<file path="src/rtl/warp_fetch_scheduler.sv">
// Per-warp fetch sequencer: round-robin picks one READY warp per cycle for the I-cache.
// Optional accepted-fetch counter enabled by BGPU_WFS_PERF_EN.
module warp_fetch_scheduler #(
  parameter int unsigned PcWidth      = 8,
  parameter int unsigned NumWarps     = 8,
  parameter int unsigned WarpWidth    = 4,
  parameter int unsigned PerfCntWidth = 16,
  localparam int unsigned WidWidth    = (NumWarps > 1) ? $clog2(NumWarps) : 1
) (
  input  logic                    clk_i,
  input  logic                    rst_ni,
  input  logic                    alloc_valid_i,
  output logic                    alloc_ready_o,
  input  logic [PcWidth-1:0]      alloc_pc_i,
  input  logic [WarpWidth-1:0]    alloc_act_mask_i,
  output logic [WidWidth-1:0]     alloc_warp_id_o,
  output logic                    fe_valid_o,
  input  logic                    ic_ready_i,
  output logic [PcWidth-1:0]      fe_pc_o,
  output logic [WarpWidth-1:0]    fe_act_mask_o,
  output logic [WidWidth-1:0]     fe_warp_id_o,
  input  logic                    upd_valid_i,
  input  logic [WidWidth-1:0]     upd_warp_id_i,
  input  logic [PcWidth-1:0]      upd_next_pc_i,
  input  logic [WarpWidth-1:0]    upd_act_mask_i,
  input  logic                    upd_done_i,
  output logic                    busy_o,
  output logic [PerfCntWidth-1:0] fetch_cnt_o
);

  localparam logic [1:0] StFree  = 2'd0;
  localparam logic [1:0] StReady = 2'd1;
  localparam logic [1:0] StWait  = 2'd2;

  logic [1:0]           state_q [NumWarps];
  logic [1:0]           state_d [NumWarps];
  logic [PcWidth-1:0]   pc_q    [NumWarps];
  logic [PcWidth-1:0]   pc_d    [NumWarps];
  logic [WarpWidth-1:0] mask_q  [NumWarps];
  logic [WarpWidth-1:0] mask_d  [NumWarps];
  logic [WidWidth-1:0]  rr_q, rr_d;

  logic                 sel_found;
  logic [WidWidth-1:0]  sel_id;
  logic                 fire;
  logic                 upd_in_range;

  // Allocation target and round-robin selection, from registered state only
  always_comb begin
    alloc_ready_o   = 1'b0;
    alloc_warp_id_o = '0;
    busy_o          = 1'b0;
    sel_found       = 1'b0;
    sel_id          = '0;
    for (int i = NumWarps - 1; i >= 0; i--) begin
      if (state_q[WidWidth'(i)] == StFree) begin
        alloc_ready_o   = 1'b1;
        alloc_warp_id_o = WidWidth'(i);
      end else begin
        busy_o = 1'b1;
      end
    end
    for (int unsigned k = 0; k < NumWarps; k++) begin
      if (!sel_found &&
          state_q[WidWidth'((32'(rr_q) + k) % NumWarps)] == StReady) begin
        sel_found = 1'b1;
        sel_id    = WidWidth'((32'(rr_q) + k) % NumWarps);
      end
    end
  end

  assign fire          = sel_found && ic_ready_i;
  assign fe_valid_o    = sel_found;
  assign fe_pc_o       = sel_found ? pc_q[sel_id]   : '0;
  assign fe_act_mask_o = sel_found ? mask_q[sel_id] : '0;
  assign fe_warp_id_o  = sel_found ? sel_id         : '0;

  // Update, allocation and fetch always touch distinct slots in one cycle
  always_comb begin
    state_d      = state_q;
    pc_d         = pc_q;
    mask_d       = mask_q;
    rr_d         = rr_q;
    upd_in_range = 32'(upd_warp_id_i) < NumWarps;

    if (upd_valid_i && upd_in_range && state_q[upd_warp_id_i] == StWait) begin
      if (upd_done_i || upd_act_mask_i == '0) begin
        state_d[upd_warp_id_i] = StFree;
      end else begin
        state_d[upd_warp_id_i] = StReady;
        pc_d[upd_warp_id_i]    = upd_next_pc_i;
        mask_d[upd_warp_id_i]  = upd_act_mask_i;
      end
    end

    if (alloc_valid_i && alloc_ready_o) begin
      state_d[alloc_warp_id_o] = StReady;
      pc_d[alloc_warp_id_o]    = alloc_pc_i;
      mask_d[alloc_warp_id_o]  = alloc_act_mask_i;
    end

    if (fire) begin
      state_d[sel_id] = StWait;
      rr_d = (sel_id == WidWidth'(NumWarps - 1)) ? '0 : sel_id + WidWidth'(1);
    end
  end

  always_ff @(posedge clk_i) begin
    if (!rst_ni) begin
      rr_q <= '0;
      for (int i = 0; i < NumWarps; i++) begin
        state_q[i] <= StFree;
        pc_q[i]    <= '0;
        mask_q[i]  <= '0;
      end
    end else begin
      rr_q    <= rr_d;
      state_q <= state_d;
      pc_q    <= pc_d;
      mask_q  <= mask_d;
    end
  end

  // Illegal updates are dropped by the datapath; flag them in simulation
  always_ff @(posedge clk_i) begin
    if (rst_ni && upd_valid_i) begin
      assert (upd_in_range)
        else $error("update to out-of-range warp id ignored");
      assert (!upd_in_range || state_q[upd_warp_id_i] == StWait)
        else $error("update to non-WAITING warp ignored");
    end
  end

`ifdef BGPU_WFS_PERF_EN
  logic [PerfCntWidth-1:0] fetch_cnt_q, fetch_cnt_d;

  // Saturating count of accepted fetch handshakes
  always_comb begin
    fetch_cnt_d = fetch_cnt_q;
    if (fire && fetch_cnt_q != '1) begin
      fetch_cnt_d = fetch_cnt_q + PerfCntWidth'(1);
    end
  end

  always_ff @(posedge clk_i) begin
    if (!rst_ni) begin
      fetch_cnt_q <= '0;
    end else begin
      fetch_cnt_q <= fetch_cnt_d;
    end
  end

  assign fetch_cnt_o = fetch_cnt_q;
`else
  assign fetch_cnt_o = '0;
`endif

endmodule

</file>
<file path="config.mk">
export PLATFORM = ihp-sg13g2
export DESIGN_NAME = warp_fetch_scheduler
export DESIGN_NICKNAME = d
export VERILOG_FILES = /design/src/rtl/warp_fetch_scheduler.sv
export SDC_FILE = /design/constraint.sdc
export NUM_CORES = 1
export LEC_CHECK = 0
export ABC_AREA = 1
export BUFFER_PORTS_ARGS = -buffer_cell sg13g2_buf_2
export CORE_MARGIN = 35
export CORE_UTILIZATION = 60
export CTS_BUF_LIST = sg13g2_buf_4 sg13g2_buf_8 sg13g2_buf_16
export DETAILED_ROUTE_END_ITERATION = 8
export PLACE_DENSITY_LB_ADDON = 0.3
export SYNTH_ARGS = -nofsm -noshare
export SYNTH_HDL_FRONTEND = slang
export SYNTH_SLANG_ARGS = --single-unit
</file>
<file path="constraint.sdc">
create_clock -name clk_i -period 2.4 [get_ports clk_i]
set_input_delay 0.24 -clock clk_i [delete_from_list [all_inputs] [get_ports clk_i]]
set_output_delay 0.24 -clock clk_i [all_outputs]
set_load 0.01 [all_outputs]
</file>
# After elaboration in Yosys (flattened, before gate mapping)
# Cells that the tools add are included.
dict set report classes {
  addsub 8
  order_cmp 14
  n_eq_ne 10
  muxes 89
  bitwise_logic 22
  reduce_logical 26
}
# operator n
set op_table {}
lappend op_table {{2-to-1 mux 64 bit} 3}
lappend op_table {{bitwise mux 64 bit} 2}
lappend op_table {{2-to-1 mux 32 bit} 3}
lappend op_table {{bitwise mux 32 bit} 2}
lappend op_table {{2-to-1 mux 16 bit} 4}
lappend op_table {{binary-select mux 2 bit (select 3 bit)} 9}
lappend op_table {{demux 8 bit (select 3 bit)} 2}
lappend op_table {{2-to-1 mux 2 bit} 24}
lappend op_table {{>= comparator 4 bit (second input constant)} 11}
lappend op_table {{NOT 3 -> 4 bit} 11}
lappend op_table {{2-to-1 mux 8 bit} 5}
lappend op_table {{2-to-1 mux 3 bit} 11}
lappend op_table {{bitwise AND 8 bit} 3}
lappend op_table {{binary-select mux 8 bit (select 3 bit)} 1}
lappend op_table {{demux 4 bit (select 3 bit)} 2}
lappend op_table {{NOT 8 bit} 3}
lappend op_table {{OR 8 bit} 3}
lappend op_table {{2-to-1 mux 4 bit} 5}
lappend op_table {{demux 2 bit (select 3 bit)} 3}
lappend op_table {{bitwise AND 16 bit} 1}
lappend op_table {{equality test 2 x 1 -> 1 bit (second input constant)} 8}
lappend op_table {{NOT 16 bit} 1}
lappend op_table {{logical AND 1 bit} 13}
lappend op_table {{adder 3 bit (second input constant)} 4}
lappend op_table {{11 further kinds} 35}
dict set report word_totals {
  ff_bits 115
  input_bits 33
  output_inout_bits 37
  word_cells 194
}

# Logic depth before layout (Yosys ltp)
# Gate-level depths: netlist of the first run.
dict set report depth {
  depth_word 35
  ltp_mapped 24
  ltp_nobuf 20
}

# Worst setup path before layout of the first run
# No wires, ideal clock.
dict set report synth_path {
  kind {register -> output}
  start {register rr_q[1]}
  end {output fe_pc_o[2]}
  arrival_ns 1.843
  t_required_ns 2.160
  slack_ns 0.317
  stages_incl_launch_ff 20
  path_buffers 3
  cell_sequence {dfrbpq_1 > buf_16 > xnor2_1 > nand3_1 > nand3_1 > nand2_2 > nor2_2 > nand3_1 > nor3_2 > and2_1 > nand2_1 > nand3_1 > buf_2 > inv_2 > nor2_2 > buf_8 > nand2_1 > nand2_1 > nor2_1 > nor2b_1}
}
dict set report synth_via {
  elab_chain_len 32
  word_cells_on_any_way 82
  classes_between {7 x add/sub; 8 x eq/ne; 44 x mux; 9 x bitwise; 14 x reduce/logical}
}
# element line
set synth_lines {}
lappend synth_lines {{from (decl)} 41} ;# logic [WidWidth-1:0] rr_q, rr_d;
lappend synth_lines {{from (signal assigned)} 117} ;# rr_q <= rr_d;
lappend synth_lines {{parallel branches: the longest is 31 deep, another holds adder 3 x 1 -> 3 bit} -}
lappend synth_lines {{2-to-1 mux 8 bit (*)} 74} ;# assign fe_pc_o = sel_found ? pc_q[sel_id] : '0;
lappend synth_lines {{to (decl)} 19} ;# output logic [PcWidth-1:0] fe_pc_o,
# Mark *: on every way between the ends. The select of a mux whose other input is x is not followed.

# Worst setup path after layout of the first run
dict set report layout_path {
  start {register rr_q[0]}
  end {output fe_act_mask_o[0]}
}
dict set report layout_via {
  elab_chain_len 32
  word_cells_on_any_way 82
  classes_between {7 x add/sub; 8 x eq/ne; 44 x mux; 9 x bitwise; 14 x reduce/logical}
}
# element line
set layout_lines {}
lappend layout_lines {{parallel branches: the longest is 31 deep, another holds adder 3 x 1 -> 3 bit} -}
lappend layout_lines {{2-to-1 mux 4 bit (*)} 75} ;# assign fe_act_mask_o = sel_found ? mask_q[sel_id] : '0;
lappend layout_lines {{to (decl)} 20} ;# output logic [WarpWidth-1:0] fe_act_mask_o,
# Marked as above.

==> results.md, run 1 <==
Synth:
- Counting distinct cell types in the post-synthesis netlist gives 31.
- The synthesized-area fraction occupied by ao, oa, aoi and oai cells is 0.162.
- The mean area per synthesized cell is 12.9 µm².
- The area share of the largest cell type after synthesis is 0.427.
- For this run, the register share of the synthesized area comes to 0.427.
- After synthesis, the cell types taking the most area are sg13g2_dfrbpq_1 43%, sg13g2_nand2_1 15%, sg13g2_a21oi_1 7.9%, sg13g2_nand3_1 6.3%, sg13g2_inv_1 4.2%.
- The post-synthesis simple-gate area fraction is 0.292.
- The post-synthesis instance area is 13200 µm².
- Of the post-synthesis cell area, the part taken by muxes is 0.
- The library cell with the largest summed area after synthesis is sg13g2_dfrbpq_1.
- The flop and latch count out of synthesis is 115.
- Of the total synthesized cell area, the portion taken by XOR and XNOR cells is 0.00550.
- By area, the combinational part of the netlist is dominated by simple AND/OR/NAND/NOR gates.
- The gate count after technology mapping is 1026.
- For this run, the number of Yosys warnings is 1.

Clock tree:
- The TritonCTS clock tree is built.
- The clock reaches the later pin of the worst-skew pair after 370 ps.
- The cts-stage hold buffer count is 0.
- The total clock buffers created by CTS is 49.
- The clock passes through at most 3 buffers.
- The level count of the clock H-tree is 5.
- Clock tree synthesis found a total of 115 sinks.
- The tree is rooted in a sg13g2_buf_8.
- The CTS clock-pin slew for the worst setup and hold paths is 20 ps.

Die:
- The total number of placement rows is 38.
- The chip width is 218 µm.
- The total I/O pin count is 70.
- The area of the core is 21200 µm².
- The effective utilization at floorplan is 0.621.
- Across the placement rows, the number of tap cells is 0.
- The die outline area is 47700 µm².
- The height of the chip is 218 µm.

Placed design:
- After legalization and detailed placement, the total HPWL measured 24100 µm.
- Summing all placed instances gives a cell area of 14600 µm².
- The worst setup slack before clock tree synthesis is -77.7 ps.
- At the end of routability-driven placement, the weighted congestion stood at 0.512.
- Port buffering added 51 buffers.

Power and ir drop:
- In this run the power density over the cells is 617 nW/µm².
- The maximum resistive drop on vdd is 0.0234 V.
- The analysis attributes to cell leakage a power of 386 nW.

Setup path:
- The worst register-to-register path has a depth of 20.
- The sort of element at the start of the critical path is a register.
- The critical path goes through xnor2_1 > inv_2 > nand3_1 > nand3_1 > nand2_2 > nor2_2 > nand3_1 > nor3_2 > nand3_1 > buf_1 > nand2_1 > nand2_2 > nor2b_2 > nor2_2 > buf_2 > nand2_2 > nand2_2 > nor2_2 > nor2b_1 > buf_2.
- STA classifies the critical path endpoint as an output port.
- The critical path is of the reg2out type.
- The largest single stage delay on the critical path is 200 ps.
- The largest fanout on the critical path is 5.
- The highest-delay cell along the critical path is sg13g2_dfrbpq_2.
- The required time reported for the critical path endpoint is 2160 ps.
- STA puts the critical path data arrival time at 2590 ps.

STA:
- The highest attainable clock frequency is 353 MHz.
- The worst-case headroom to the max-slew limit is 0.812.
- The max-slew violation total from the final report came to 0.
- In the finished design, the share of the clock period the worst path needs comes to 1.18.
- The worst path in the final design needs a cycle of 2830 ps, including I/O delays and setup.
- The count of final setup violators is 14.
- The number of max-fanout violations in the final report came to 1.
- The slack of the critical path is -434 ps.
- For the pin with the worst max-slew slack, the measured transition is 473 ps.
- Setup repair after global routing could not meet its margin everywhere.
- The number of failing hold endpoints at the final stage was 0.
- The setup clock skew after layout is 7.08 ps.

Route:
- The first TritonRoute pass finished after 4 iterations.
- For this run, design rule violations remaining after detail routing come to 0.
- The count of nets left with antenna violations once routing finished came out at 0.
- The ratio of routed vias to standard cells is 6.47.
- In this run, the number of DRC markers left after iteration 0 of detailed routing was 866.
- After detailed routing, the average wire length per cell comes to 29.0 µm.
- For this block, the via count after detailed routing is 8593.
- For this block, the routed nets add up to 38600 µm of wire.

Outcome:
- The final reports fail on fanout limit, setup timing.
- The flow ran to the end, but the final reports show violations.

Global route:
- The first global-routing pass estimated 51800 µm of wire.
- Entering global routing, the biggest net connects 17 pins.
- The total congestion overflow after global routing is 0.
- The number of global-route vias before repair came to 7537.
- For this run, the total global-route usage over all layers was measured as 0.0922.
- The number of antenna violations at the first check in global routing came to 0.

Run:
- The max-capacitance violation count is 0.

Finish:
- Relative to the synthesized area, the layout overhead comes to 33.1%.
- The final antenna diode count is 0.
- Summing all non-filler instances in the final layout gives an area of 17600 µm².
- The net count of the finished layout is 1350.
- Of the cells placed in the final design, the portion with a size suffix greater than 1 is 0.247.

Min path:
- The tightest min-delay check is of the in2reg type.
- Along the worst hold path, the cell count comes to 3.
-- cells by family after synthesis --
family / after synthesis
flops: 115
compound gates: 222
buf+inv: 198
simple gates: 484
other cells: 2
xor+xnor: 5
-- synth_stat cells --
master and instances:
sg13g2_nor2_2 5, sg13g2_nand3_1 92, sg13g2_and2_1 3, sg13g2_nand3b_1 1, sg13g2_buf_4 8, sg13g2_buf_16 1, sg13g2_o21ai_1 58, sg13g2_inv_1 102
sg13g2_a22oi_1 37, sg13g2_tielo 1, sg13g2_tiehi 1, sg13g2_inv_2 2, sg13g2_nor2b_2 3, sg13g2_a21oi_1 115, sg13g2_a221oi_1 11, sg13g2_dfrbpq_1 115
sg13g2_nor3_2 1, sg13g2_nor3_1 17, sg13g2_nor2b_1 19, sg13g2_buf_1 67, sg13g2_and4_1 1, sg13g2_xnor2_1 5, sg13g2_nand2_2 5, sg13g2_nand2_1 268
sg13g2_nor2_1 61, sg13g2_nand2b_1 5, sg13g2_nand4_1 1, sg13g2_buf_8 7, sg13g2_a21o_1 1, sg13g2_and3_1 2, sg13g2_buf_2 11
-- repair_timing --
action | 4_1_cts | 5_1_grt
endpoints found under the setup margin | 14 | 31
hold endpoints to repair | 0 | 0
pin swaps | 25 | 50
resized for setup | 85 | 133
setup buffers | 33 | 38
-- final timing paths --
| path | start | endpoint | slack [ps] |
|---|---|---|---|
| max | rr_q[0] | fe_act_mask_o[0] | -430 |
| min | alloc_pc_i[2] | pc_q[58] | 120 |
| max reg2reg | rr_q[0] | state_q[13] | 60 |
| min reg2reg | pc_q[1] | pc_q[1] | 290 |
-- per-layer routing --
layer   track usage  wire length [µm]  up-vias
Metal5            0                73        -
Metal4      0.00905              5450       14
Metal1            -                 -     3886
Metal2        0.246             18800     3944
Metal3        0.127             14300      749
-- power by group --
group | switching (mW) | internal [mW] | total (mW)
clock | 0.850 | 1.99 | 2.84
combinational | 2.71 | 2.36 | 5.07
sequential | 0.0958 | 2.84 | 2.93
total | 3.65 | 7.18 | 10.8
-- area by class of cell --
type / count / area [µm²]
Clock buffer: 49 / 1500
Clock inverter: 13 / 70.8
Fill cell: 768 / 3670
Inverter: 104 / 581
Multi-Input combinational cell: 711 / 6620
Sequential cell: 115 / 5640
Tie cell: 133 / 965
Timing Repair Buffer: 203 / 2180
-- critical path, delay by kind of cell, from the launching register on --
family / cells / cell delay [ps]
xor gates and xnor gates: 1 / 170
buffers and inverters: 4 / 440
DFF: 1 / 200
and+or+nand+nor: 15 / 1410
-- through the flow --
stage	setup TNS (ps)	hold WS (ps)	power [mW]	util	std cells
2_1_floorplan	0	266	5.14	-	1157
3_3_place_gp	0	276	6.04	0.687	1212
3_5_place_dp	-467	280	6.11	0.687	1212
4_1_cts	-3170	82.7	9.60	0.791	1307
5_1_grt	-9080	91.8	11.3	0.827	1328
6_report	-5100	118	10.8	0.827	1328
-- registers in the layout, summed over array words and instances (netlist names) --
register	flops
mask_q	32
state_q	16
pc_q	64
rr_q	3
-- layout by cell type (no fill, tap or decap), types with 2 or more instances in the layout --
cell             instances
sg13g2_dfrbpq_1        112
sg13g2_nand2_1         142
sg13g2_and3_1            2
sg13g2_a21oi_1         112
sg13g2_nor3_2            2
sg13g2_nand3_1          92
sg13g2_nor2b_1          17
sg13g2_a21oi_2           3
sg13g2_a221oi_1         11
sg13g2_buf_4             6
sg13g2_inv_2             5
sg13g2_tiehi           116
sg13g2_nor2b_2           5
sg13g2_buf_1            98
sg13g2_nand2b_1          5
sg13g2_buf_16           21
sg13g2_a22oi_1          37
sg13g2_buf_2            73
sg13g2_nor3_1           16
sg13g2_nor2_2           23
sg13g2_and2_1            2
sg13g2_o21ai_1          58
sg13g2_nor2_1           43
sg13g2_xnor2_1           5
sg13g2_dfrbpq_2          3
sg13g2_nand2_2         131
sg13g2_inv_1           111
sg13g2_buf_8            54
sg13g2_tielo            17
(Power assumes the default switching activity.)
==> inputs of run 2 (changes only) <==
--- a/config.mk
+++ b/config.mk
@@ -8,10 +8,11 @@
 export ABC_AREA = 1
 export BUFFER_PORTS_ARGS = -buffer_cell sg13g2_buf_2
 export CORE_MARGIN = 35
-export CORE_UTILIZATION = 60
+export CORE_UTILIZATION = 36
 export CTS_BUF_LIST = sg13g2_buf_4 sg13g2_buf_8 sg13g2_buf_16
 export DETAILED_ROUTE_END_ITERATION = 8
 export PLACE_DENSITY_LB_ADDON = 0.3
+export SETUP_SLACK_MARGIN = 0.4
 export SYNTH_ARGS = -nofsm -noshare
 export SYNTH_HDL_FRONTEND = slang
 export SYNTH_SLANG_ARGS = --single-unit
==> run 2 against run 1 <==
Effect of this change:
- the flow still finishes with violations (fanout limit, setup timing)
- sequential share of layout area is 0.90 points lower
- combinational power is 11% higher
- cell count increased by 3.5%
- design area is 2.9% higher
- first-iteration DRC count down 50%
- global-route usage fell by 2.9 points
- clock-buffer cell count did not move
- critical path type unchanged
- critical endpoint unchanged
==> results.md, run 2 (synthesis gave the netlist of run 1 again) <==
Outcome:
- The flow ran to the end, but the final reports show violations.
- The final reports fail on fanout limit, setup timing.

Global route:
- The maximum number of pins on one net before global-route repair is 17 (unchanged).
- The overall global routing resource usage was 0.0631 (-0.0292).
- The number of global-route vias before repair was 7343 (-2.6%).
- The number of antenna violations at the first check in global routing is 0 (unchanged).
- The total congestion overflow after global routing is 0 (unchanged).
- The global-route wire length before repair was 50100 µm (-3.3%).

Die:
- The chip width was 261 µm (+20%).
- The effective utilization at floorplan is 0.373 (-0.248).
- The count of inserted tapcells is 0 (unchanged).
- The total I/O pin count is 70 (unchanged).
- The height of the chip is 261 µm (+20%).
- The total number of placement rows is 49 (+29%).
- The die outline area was 68400 µm² (+43%).
- The area of the core is 35400 µm² (+67%).

Finish:
- The post-route non-filler standard cell count is 1375 (+3.5%).
- The flip-flop count of the largest register after layout is 64 (unchanged).
- The post-synthesis to final-layout area growth is 36.9%.
- In the final layout, the registers with the most flip-flops are pc_q: 64 flops, mask_q: 32 flops, state_q: 16 flops.
- Leaving out fill and tap cells, the most frequent cells in the layout are 184 x sg13g2_nand2_1, 135 x sg13g2_buf_1, 116 x sg13g2_tiehi.
- The summed area of non-filler cells in the final layout is 18100 µm² (+2.9%).
- The final antenna diode count was 0 (unchanged).
- The multi-input combinational cell area was 6530 µm² (-1.4%).
- The largest register by flop count is pc_q.
- The count of filler cells inserted in the layout is 2096 (+170%).
- The net count of the finished layout is 1397 (+3.5%).
- The share of layout cells above drive strength 1 is 0.224 (-0.0230).
- The sequential cell area is 5640 µm² (about the same).
- The commonest non-fill, non-tap cell in the layout is sg13g2_nand2_1.

STA:
- The highest attainable clock frequency was 367 MHz (+3.9%).
- The count of final setup violators is 13 (-1).
- The number of failing hold endpoints at the final stage came to 0 (unchanged).
- The slack of the critical path is -328 ps (+106 ps).
- The worst-case headroom to the max-slew limit came to 0.827 (+0.0151).
- The number of max-fanout violations in the final report came to 1 (unchanged).
- The final critical-path share of the clock period is 1.14 (-0.0440).
- The slew at the pin with the worst max-slew slack is 435 ps (-37.9 ps).
- The setup clock skew after layout is 14.1 ps (+7.02 ps).
- The clock period minus final worst setup slack is 2730 ps (-106 ps).
- The max-slew violation total from the final report is 0 (unchanged).
- Setup repair after global routing could not meet its margin everywhere.

Setup path:
- The data arrival time at the worst-slack endpoint came to 2490 ps (-100 ps).
- The required time reported for the critical path endpoint is 2160 ps (about the same).
- The worst setup path is of the reg2out kind.
- The largest fanout on the critical path is 8 (+3).
- The sort of element at the end of the critical path is an output port.
- The sort of element at the start of the critical path is a register.

Route:
- The routed via count came to 7619 (-11%).
- The final routed wire length divided by cell count is 24.5 µm (-16%).
- The ratio of routed vias to standard cells is 5.54 (-14%).
- The routed length on Metal2 came to 17800 µm (-5.4%).
- The detailed-router iteration count before antenna repair is 4 (unchanged).
- The antenna violation net count after detailed routing is 0 (unchanged).
- The aggregate routed wire length came to 33700 µm (-13%).
- The count of routing violations after the opening detailed-route iteration is 436 (-50%).
- The routed length on Metal3 is 14800 µm (+4.0%).
- The detailed-routed wire length on Metal4 was 1090 µm (-80%).
- The final routed DRC violation total is 0 (unchanged).

Power and ir drop:
- The total power divided by cell area was 629 nW/µm² (+1.9%).
- The cell leakage power was 1190 nW (+210%).
- The maximum resistive drop on vdd is 0.0133 V (-43%).

Placed design:
- The worst setup slack before clock tree synthesis is -29.0 ps (+48.7 ps).
- The post-DP HPWL came to 26000 µm (+8.0%).
- The global placer's final weighted congestion is 0.503 (-1.8%).
- The cell area after placement is 15100 µm² (+3.8%).
- The count of buffers inserted at the top-level ports came to 51 (unchanged).
- The placed instance count is 1267 (+4.5%).

Clock tree:
- The CTS clock-pin slew for the worst setup and hold paths is 20 ps (about the same).
- The clock tree buffer depth was 3 (unchanged).
- The clock sink count is 115 (unchanged).
- The source-to-sink clock delay at the later pin of the worst-skew pair is 380 ps (about the same).
- The level count of the clock H-tree is 5 (unchanged).
- The clock root buffer is sg13g2_buf_8.
- The total clock buffers created by CTS is 49 (unchanged).
- TritonCTS built the clock tree.

Run:
- The max-capacitance violation count is 0 (unchanged).

Min path:
- The type of the worst min-delay path is in2reg.
-- run 2: cell count changes in the layout (fill, tap and decap cells not counted), moves of 4 or more --
cell,previous run,this run
sg13g2_nand2_2,131,89
sg13g2_buf_8,54,69
sg13g2_buf_1,98,135
sg13g2_nand2_1,142,184
sg13g2_a21oi_2,3,7
sg13g2_buf_2,73,67
sg13g2_a21oi_1,112,108
-- run 2: worst paths after layout --
| check | slack, ps | cells after the start | end | startpoint |
|---|---|---|---|---|
| min reg2reg | 290 | 2 | pc_q[18] | pc_q[18] |
| max | -330 | 26 | fe_act_mask_o[0] | rr_q[0] |
| min | 110 | 3 | pc_q[6] | rst_ni |
| max reg2reg | 10 | 29 | rr_q[2] | rr_q[0] |
-- run 2: layout make-up --
type,count,area share
Multi-Input combinational cell,711,0.361
Sequential cell,115,0.312
Timing Repair Buffer,250,0.153
Clock buffer,49,0.0833
Tie cell,133,0.0534
Inverter,104,0.0329
Clock inverter,13,0.00392
-- run 2: repair_timing --
item | CTS | global route
resized for setup | 76 | 106
pin swaps | 24 | 47
setup buffers | 32 | 14
endpoints found under the setup margin | 35 | 47
hold buffers | 0 | 0
-- run 2: worst max-delay path: stages (launching register included) --
cell	delay (ps)
sg13g2_dfrbpq_2	200
sg13g2_inv_1	60
sg13g2_buf_8	90
sg13g2_nand3_1	110
sg13g2_nand2_1	60
sg13g2_nand2_1	60
sg13g2_nand2_2	50
sg13g2_nand2_1	60
sg13g2_inv_1	60
sg13g2_nor2_2	40
sg13g2_nand3_1	70
sg13g2_buf_2	90
sg13g2_buf_1	70
sg13g2_nor2_2	40
sg13g2_nor2_1	100
sg13g2_nor2_2	60
sg13g2_a21oi_2	80
sg13g2_nand3_1	120
sg13g2_buf_4	110
sg13g2_nor2_2	100
sg13g2_buf_8	120
sg13g2_buf_1	90
sg13g2_nand2_2	50
sg13g2_nand2_2	50
sg13g2_nor2_2	40
sg13g2_nor2b_2	50
sg13g2_buf_2	90
-- run 2: per-stage QoR --
step / power [mW] / util / hold WS (ps) / setup TNS [ps]
4_1_cts: 10.2 / 0.490 / 80.9 / -3530
3_3_place_gp: 6.54 / 0.428 / 276 / -3.26
2_1_floorplan: 5.27 / - / 266 / 0
3_5_place_dp: 6.56 / 0.428 / 279 / -127
6_report: 11.4 / 0.511 / 113 / -3920
5_1_grt: 11.9 / 0.511 / 63.3 / -6660
-- run 2: power breakdown --
| part | switching [mW] | internal, mW | total, mW |
|---|---|---|---|
| clock | 0.807 | 1.99 | 2.80 |
| combinational | 2.63 | 3.01 | 5.64 |
| sequential | 0.0923 | 2.83 | 2.93 |
-- run 2: routing by layer --
metal | global-route usage | part of all wire
Metal2 | 0.154 | 0.53
Metal3 | 0.103 | 0.44
Metal4 | 0 | 0.032
Metal5 | 0 | 0.00047
==> inputs of run 3 (changes only) <==
--- a/config.mk
+++ b/config.mk
@@ -5,12 +5,12 @@
 export SDC_FILE = /design/constraint.sdc
 export NUM_CORES = 1
 export LEC_CHECK = 0
-export ABC_AREA = 1
 export BUFFER_PORTS_ARGS = -buffer_cell sg13g2_buf_2
 export CORE_MARGIN = 35
-export CORE_UTILIZATION = 36
+export CORE_UTILIZATION = 45
 export CTS_BUF_LIST = sg13g2_buf_4 sg13g2_buf_8 sg13g2_buf_16
 export DETAILED_ROUTE_END_ITERATION = 8
+export GPL_TIMING_DRIVEN = 0
 export PLACE_DENSITY_LB_ADDON = 0.3
 export SETUP_SLACK_MARGIN = 0.4
 export SYNTH_ARGS = -nofsm -noshare
==> run 3 against run 2 <==
Effect of this change:
- the run still ends with fanout limit, setup timing unresolved
- sequential power hardly changed
- die area shrank 9.2%
- clock skew fell by 2.2 ps
- hold slack lost 27 ps
- critical path type unchanged
- largest cell class unchanged
- largest power group unchanged
==> results.md, run 3 <==
Finish:
- Leaving out fill and tap cells, the most frequent cell in the layout is sg13g2_buf_1.
- The final antenna diode count is 0 (unchanged).
- The largest registers in the layout are pc_q: 64 flops, mask_q: 32 flops, state_q: 16 flops.
- The largest register by flop count is pc_q.
- The flip-flop count of the largest register after layout is 64 (unchanged).
- In the layout the commonest cells are 136 x sg13g2_buf_1, 134 x sg13g2_mux2_1, 116 x sg13g2_tiehi.
- Compared with the post-synthesis result, the final layout area differs by 33.5%.
- The post-route core utilization is 0.619 (+0.109).
- The net count of the finished layout was 1210 (-13%).
- The count of filler cells inserted in the layout is 1583 (-24%).
- The share of layout cells above drive strength 1 is 0.209 (-0.0152).

Route:
- The final routed DRC violation total is 0 (unchanged).
- The count of routing violations after the opening detailed-route iteration is 533 (+22%).
- The final routed wire length divided by cell count is 31.0 µm (+27%).
- The ratio of routed vias to standard cells was 6.02 (+8.7%).
- The detailed-router iteration count before antenna repair is 5 (+1).
- The routed via count was 7153 (-6.1%).
- The antenna violation net count after detailed routing was 0 (unchanged).
- The aggregate routed wire length was 36900 µm (+9.3%).

STA:
- The count of final setup violators is 14 (+1).
- Setup repair after global routing could not meet its margin everywhere.
- The number of max-fanout violations in the final report is 1 (unchanged).
- The max-slew violation total from the final report is 0 (unchanged).
- The highest attainable clock frequency was 350 MHz (-4.5%).
- The worst hold slack is 85.8 ps (-27.1 ps).
- The total negative slack for setup checks is -5090 ps (-1180 ps).
- The clock period minus final worst setup slack came to 2860 ps (+129 ps).
- The setup clock skew after layout is 11.9 ps (-2.23 ps).
- The final critical-path share of the clock period is 1.19 (+0.0536).
- The worst-case headroom to the max-slew limit was 0.862 (+0.0358).
- The number of failing hold endpoints at the final stage is 0 (unchanged).
- The slew at the pin with the worst max-slew slack is 345 ps (-89.8 ps).
- The slack of the critical path is -457 ps (-129 ps).

Setup path:
- The kind of cell with the highest combined delay on the critical path is buffers and inverters.
- The sort of element at the end of the critical path is an output port.
- The register-to-register path setup slack came to 190 ps (+180 ps).
- The critical path's largest stage delay is 230 ps (+30 ps).
- On the critical path, the stage with the largest delay is an instance of sg13g2_mux4_1.
- The critical path goes through inv_8 > buf_16 > buf_16 > mux4_1 > nand4_1 > buf_2 > nor4_2 > a221oi_1 > a221oi_1 > buf_4 > or3_2 > buf_8 > buf_16 > buf_8 > o21ai_1 > nor4_2 > buf_2.
- The required time reported for the critical path endpoint was 2160 ps (about the same).
- The most numerous cell type found on the critical path is sg13g2_buf_16.
- The worst setup path is launched from a register.
- The data arrival time at the worst-slack endpoint is 2620 ps (+130 ps).
- The critical path buffer and inverter count is 9 (unchanged).
- The largest fanout on the critical path is 8 (unchanged).
- The critical path is of the reg2out type.

Die:
- The effective utilization at floorplan is 0.464 (+0.0909).
- The total number of placement rows is 46 (-6.1%).
- The area of the core is 31100 µm² (-12%).
- The chip width is 249 µm (-4.7%).
- The height of the chip is 249 µm (-4.7%).
- The die outline area came to 62100 µm² (-9.2%).
- The total I/O pin count came to 70 (unchanged).
- The count of inserted tapcells is 0 (unchanged).

Synth:
- The total of warnings raised by yosys is 1 (unchanged).
- The post-synthesis instance area came to 14400 µm² (+9.4%).
- The library cell with the largest summed area after synthesis is sg13g2_dfrbpq_1.
- The commonest register cell after synthesis is sg13g2_dfrbpq_1.
- The count of different cell masters after synthesis is 40 (+29%).
- The flop and latch count out of synthesis was 115 (unchanged).
- By instance count, the leading cell after synthesis is sg13g2_mux2_1.
- The area share of the largest cell type after synthesis was 0.390 (-0.0368).
- The gate count after technology mapping is 840 (-18%).
- The mean area per synthesized cell is 17.2 µm² (+34%).
- Counting instances in the post-synthesis netlist gives the leading cell types as 136 x sg13g2_mux2_1, 115 x sg13g2_dfrbpq_1, 68 x sg13g2_nor2b_1, 65 x sg13g2_buf_1, 54 x sg13g2_and2_1.
- The portion of the post-synthesis area used by sequential elements is 0.390 (-0.0368).
- Yosys attributes the largest share of cell area to sg13g2_dfrbpq_1 39%, sg13g2_mux2_1 17%, sg13g2_nor2b_1 4.3%, sg13g2_mux4_1 4.0%, sg13g2_and2_1 3.4%.

Run:
- The max-capacitance violation count was 0 (unchanged).

Clock tree:
- The cts-stage hold buffer count was 0 (unchanged).
- The root buffer cell chosen for the clock tree is sg13g2_buf_8.
- TritonCTS built the clock tree.
- The CTS clock-pin slew for the worst setup and hold paths was 20 ps (about the same).
- The total clock buffers created by CTS is 49 (unchanged).
- The clock tree buffer depth is 3 (unchanged).
- The level count of the clock H-tree is 5 (unchanged).
- The source-to-sink clock delay at the later pin of the worst-skew pair is 370 ps (about the same).
- The clock sink count is 115 (unchanged).

Power and ir drop:
- The maximum resistive drop on vdd is 0.0124 V (-6.6%).
- The cell leakage power is 896 nW (-25%).
- The total power divided by cell area was 570 nW/µm² (-9.4%).

Global route:
- The total congestion overflow after global routing was 0 (unchanged).
- The overall global routing resource usage is 0.0766 (+0.0136).
- The number of antenna violations at the first check in global routing is 0 (unchanged).
- The maximum number of pins on one net before global-route repair came to 17 (unchanged).
- The global-route wire length before repair was 54100 µm (+8.1%).
- The number of global-route vias before repair is 7193 (-2.0%).

Placed design:
- The post-DP HPWL is 27600 µm (+6.1%).
- The global placer's final weighted congestion is 0.511 (+1.7%).
- The count of buffers inserted at the top-level ports came to 36 (-29%).

Min path:
- The type of the worst min-delay path is in2reg.

Outcome:
- The final reports fail on fanout limit, setup timing.
- The run finished, with violations left.
==> run 3: changes by cell type in the layout (fill, tap and decap cells not counted), sizes merged, moves of 51 or more <==
| cell | before | now |
|---|---|---|
| nor2b | 22 | 75 |
| nand2 | 273 | 44 |
| and2 | 3 | 54 |
| a21oi | 115 | 40 |
| mux2 | 0 | 138 |
| inv | 117 | 26 |
| nand3 | 92 | 12 |
==> run 3: through the flow <==
stage	setup WS (ps)	std cells	power, mW	area, µm²
after floorplan	374	971	5.60	15400
after global placement	-67.2	1007	6.39	15800
after detailed placement	-813	1061	6.55	16200
after CTS	-417	1165	10.7	18900
after global routing	-584	1188	11.4	19300
final	-457	1188	11.0	19300
==> run 3: final timing paths <==
path / endpoint / start / cells past startpoint
max: fe_pc_o[0] / rr_q[0] / 17
min: pc_q[61] / alloc_pc_i[5] / 3
max reg2reg: state_q[4] / rr_q[0] / 18
min reg2reg: mask_q[25] / mask_q[25] / 2
==> run 3: routing by layer <==
metal	wire length, µm	up-vias	track usage
Metal1	-	3578	-
Metal2	20000	3321	0.202
Metal3	14800	252	0.111
Metal4	2030	2	0.00284
Metal5	2	-	0
==> run 3: cells by family (layout without fill, tap and decap cells) <==
| logic type | count (synthesis) | after routing | synth area share |
|---|---|---|---|
| other cells | 2 | 133 | 0.00101 |
| simple gates | 335 | 335 | 0.222 |
| buf+inv | 119 | 336 | 0.0915 |
| mux | 153 | 153 | 0.213 |
| flops | 115 | 115 | 0.390 |
| xor+xnor | 4 | 4 | 0.00402 |
| compound gates | 112 | 112 | 0.0785 |
==> run 3: where the power goes <==
group	total (mW)	switching [mW]	internal (mW)
sequential	2.92	0.0797	2.84
combinational	5.28	2.06	3.22
clock	2.79	0.799	1.99
total	11.0	2.94	8.05
==> run 3: timing repair <==
action,CTS,global route
setup buffers,42,23
setup endpoints to repair,64,103
pin swaps,32,24
resized for setup,109,37
==> run 3: worst min-delay path, stage by stage <==
cell	delay, ps
sg13g2_buf_2	80
sg13g2_nand2_1	40
sg13g2_a21oi_1	60
==> run 3: area by class of cell <==
type / instances / area [µm²] / share of cell area
buffer: 106 / 1400 / 0.0727
clock buffer: 49 / 1500 / 0.0780
clock inverter: 13 / 70.8 / 0.00367
inverter: 13 / 114 / 0.00593
multi-input combinational: 604 / 7620 / 0.395
sequential: 115 / 5640 / 0.293
tie: 133 / 965 / 0.0501
timing repair buffer: 155 / 1960 / 0.101
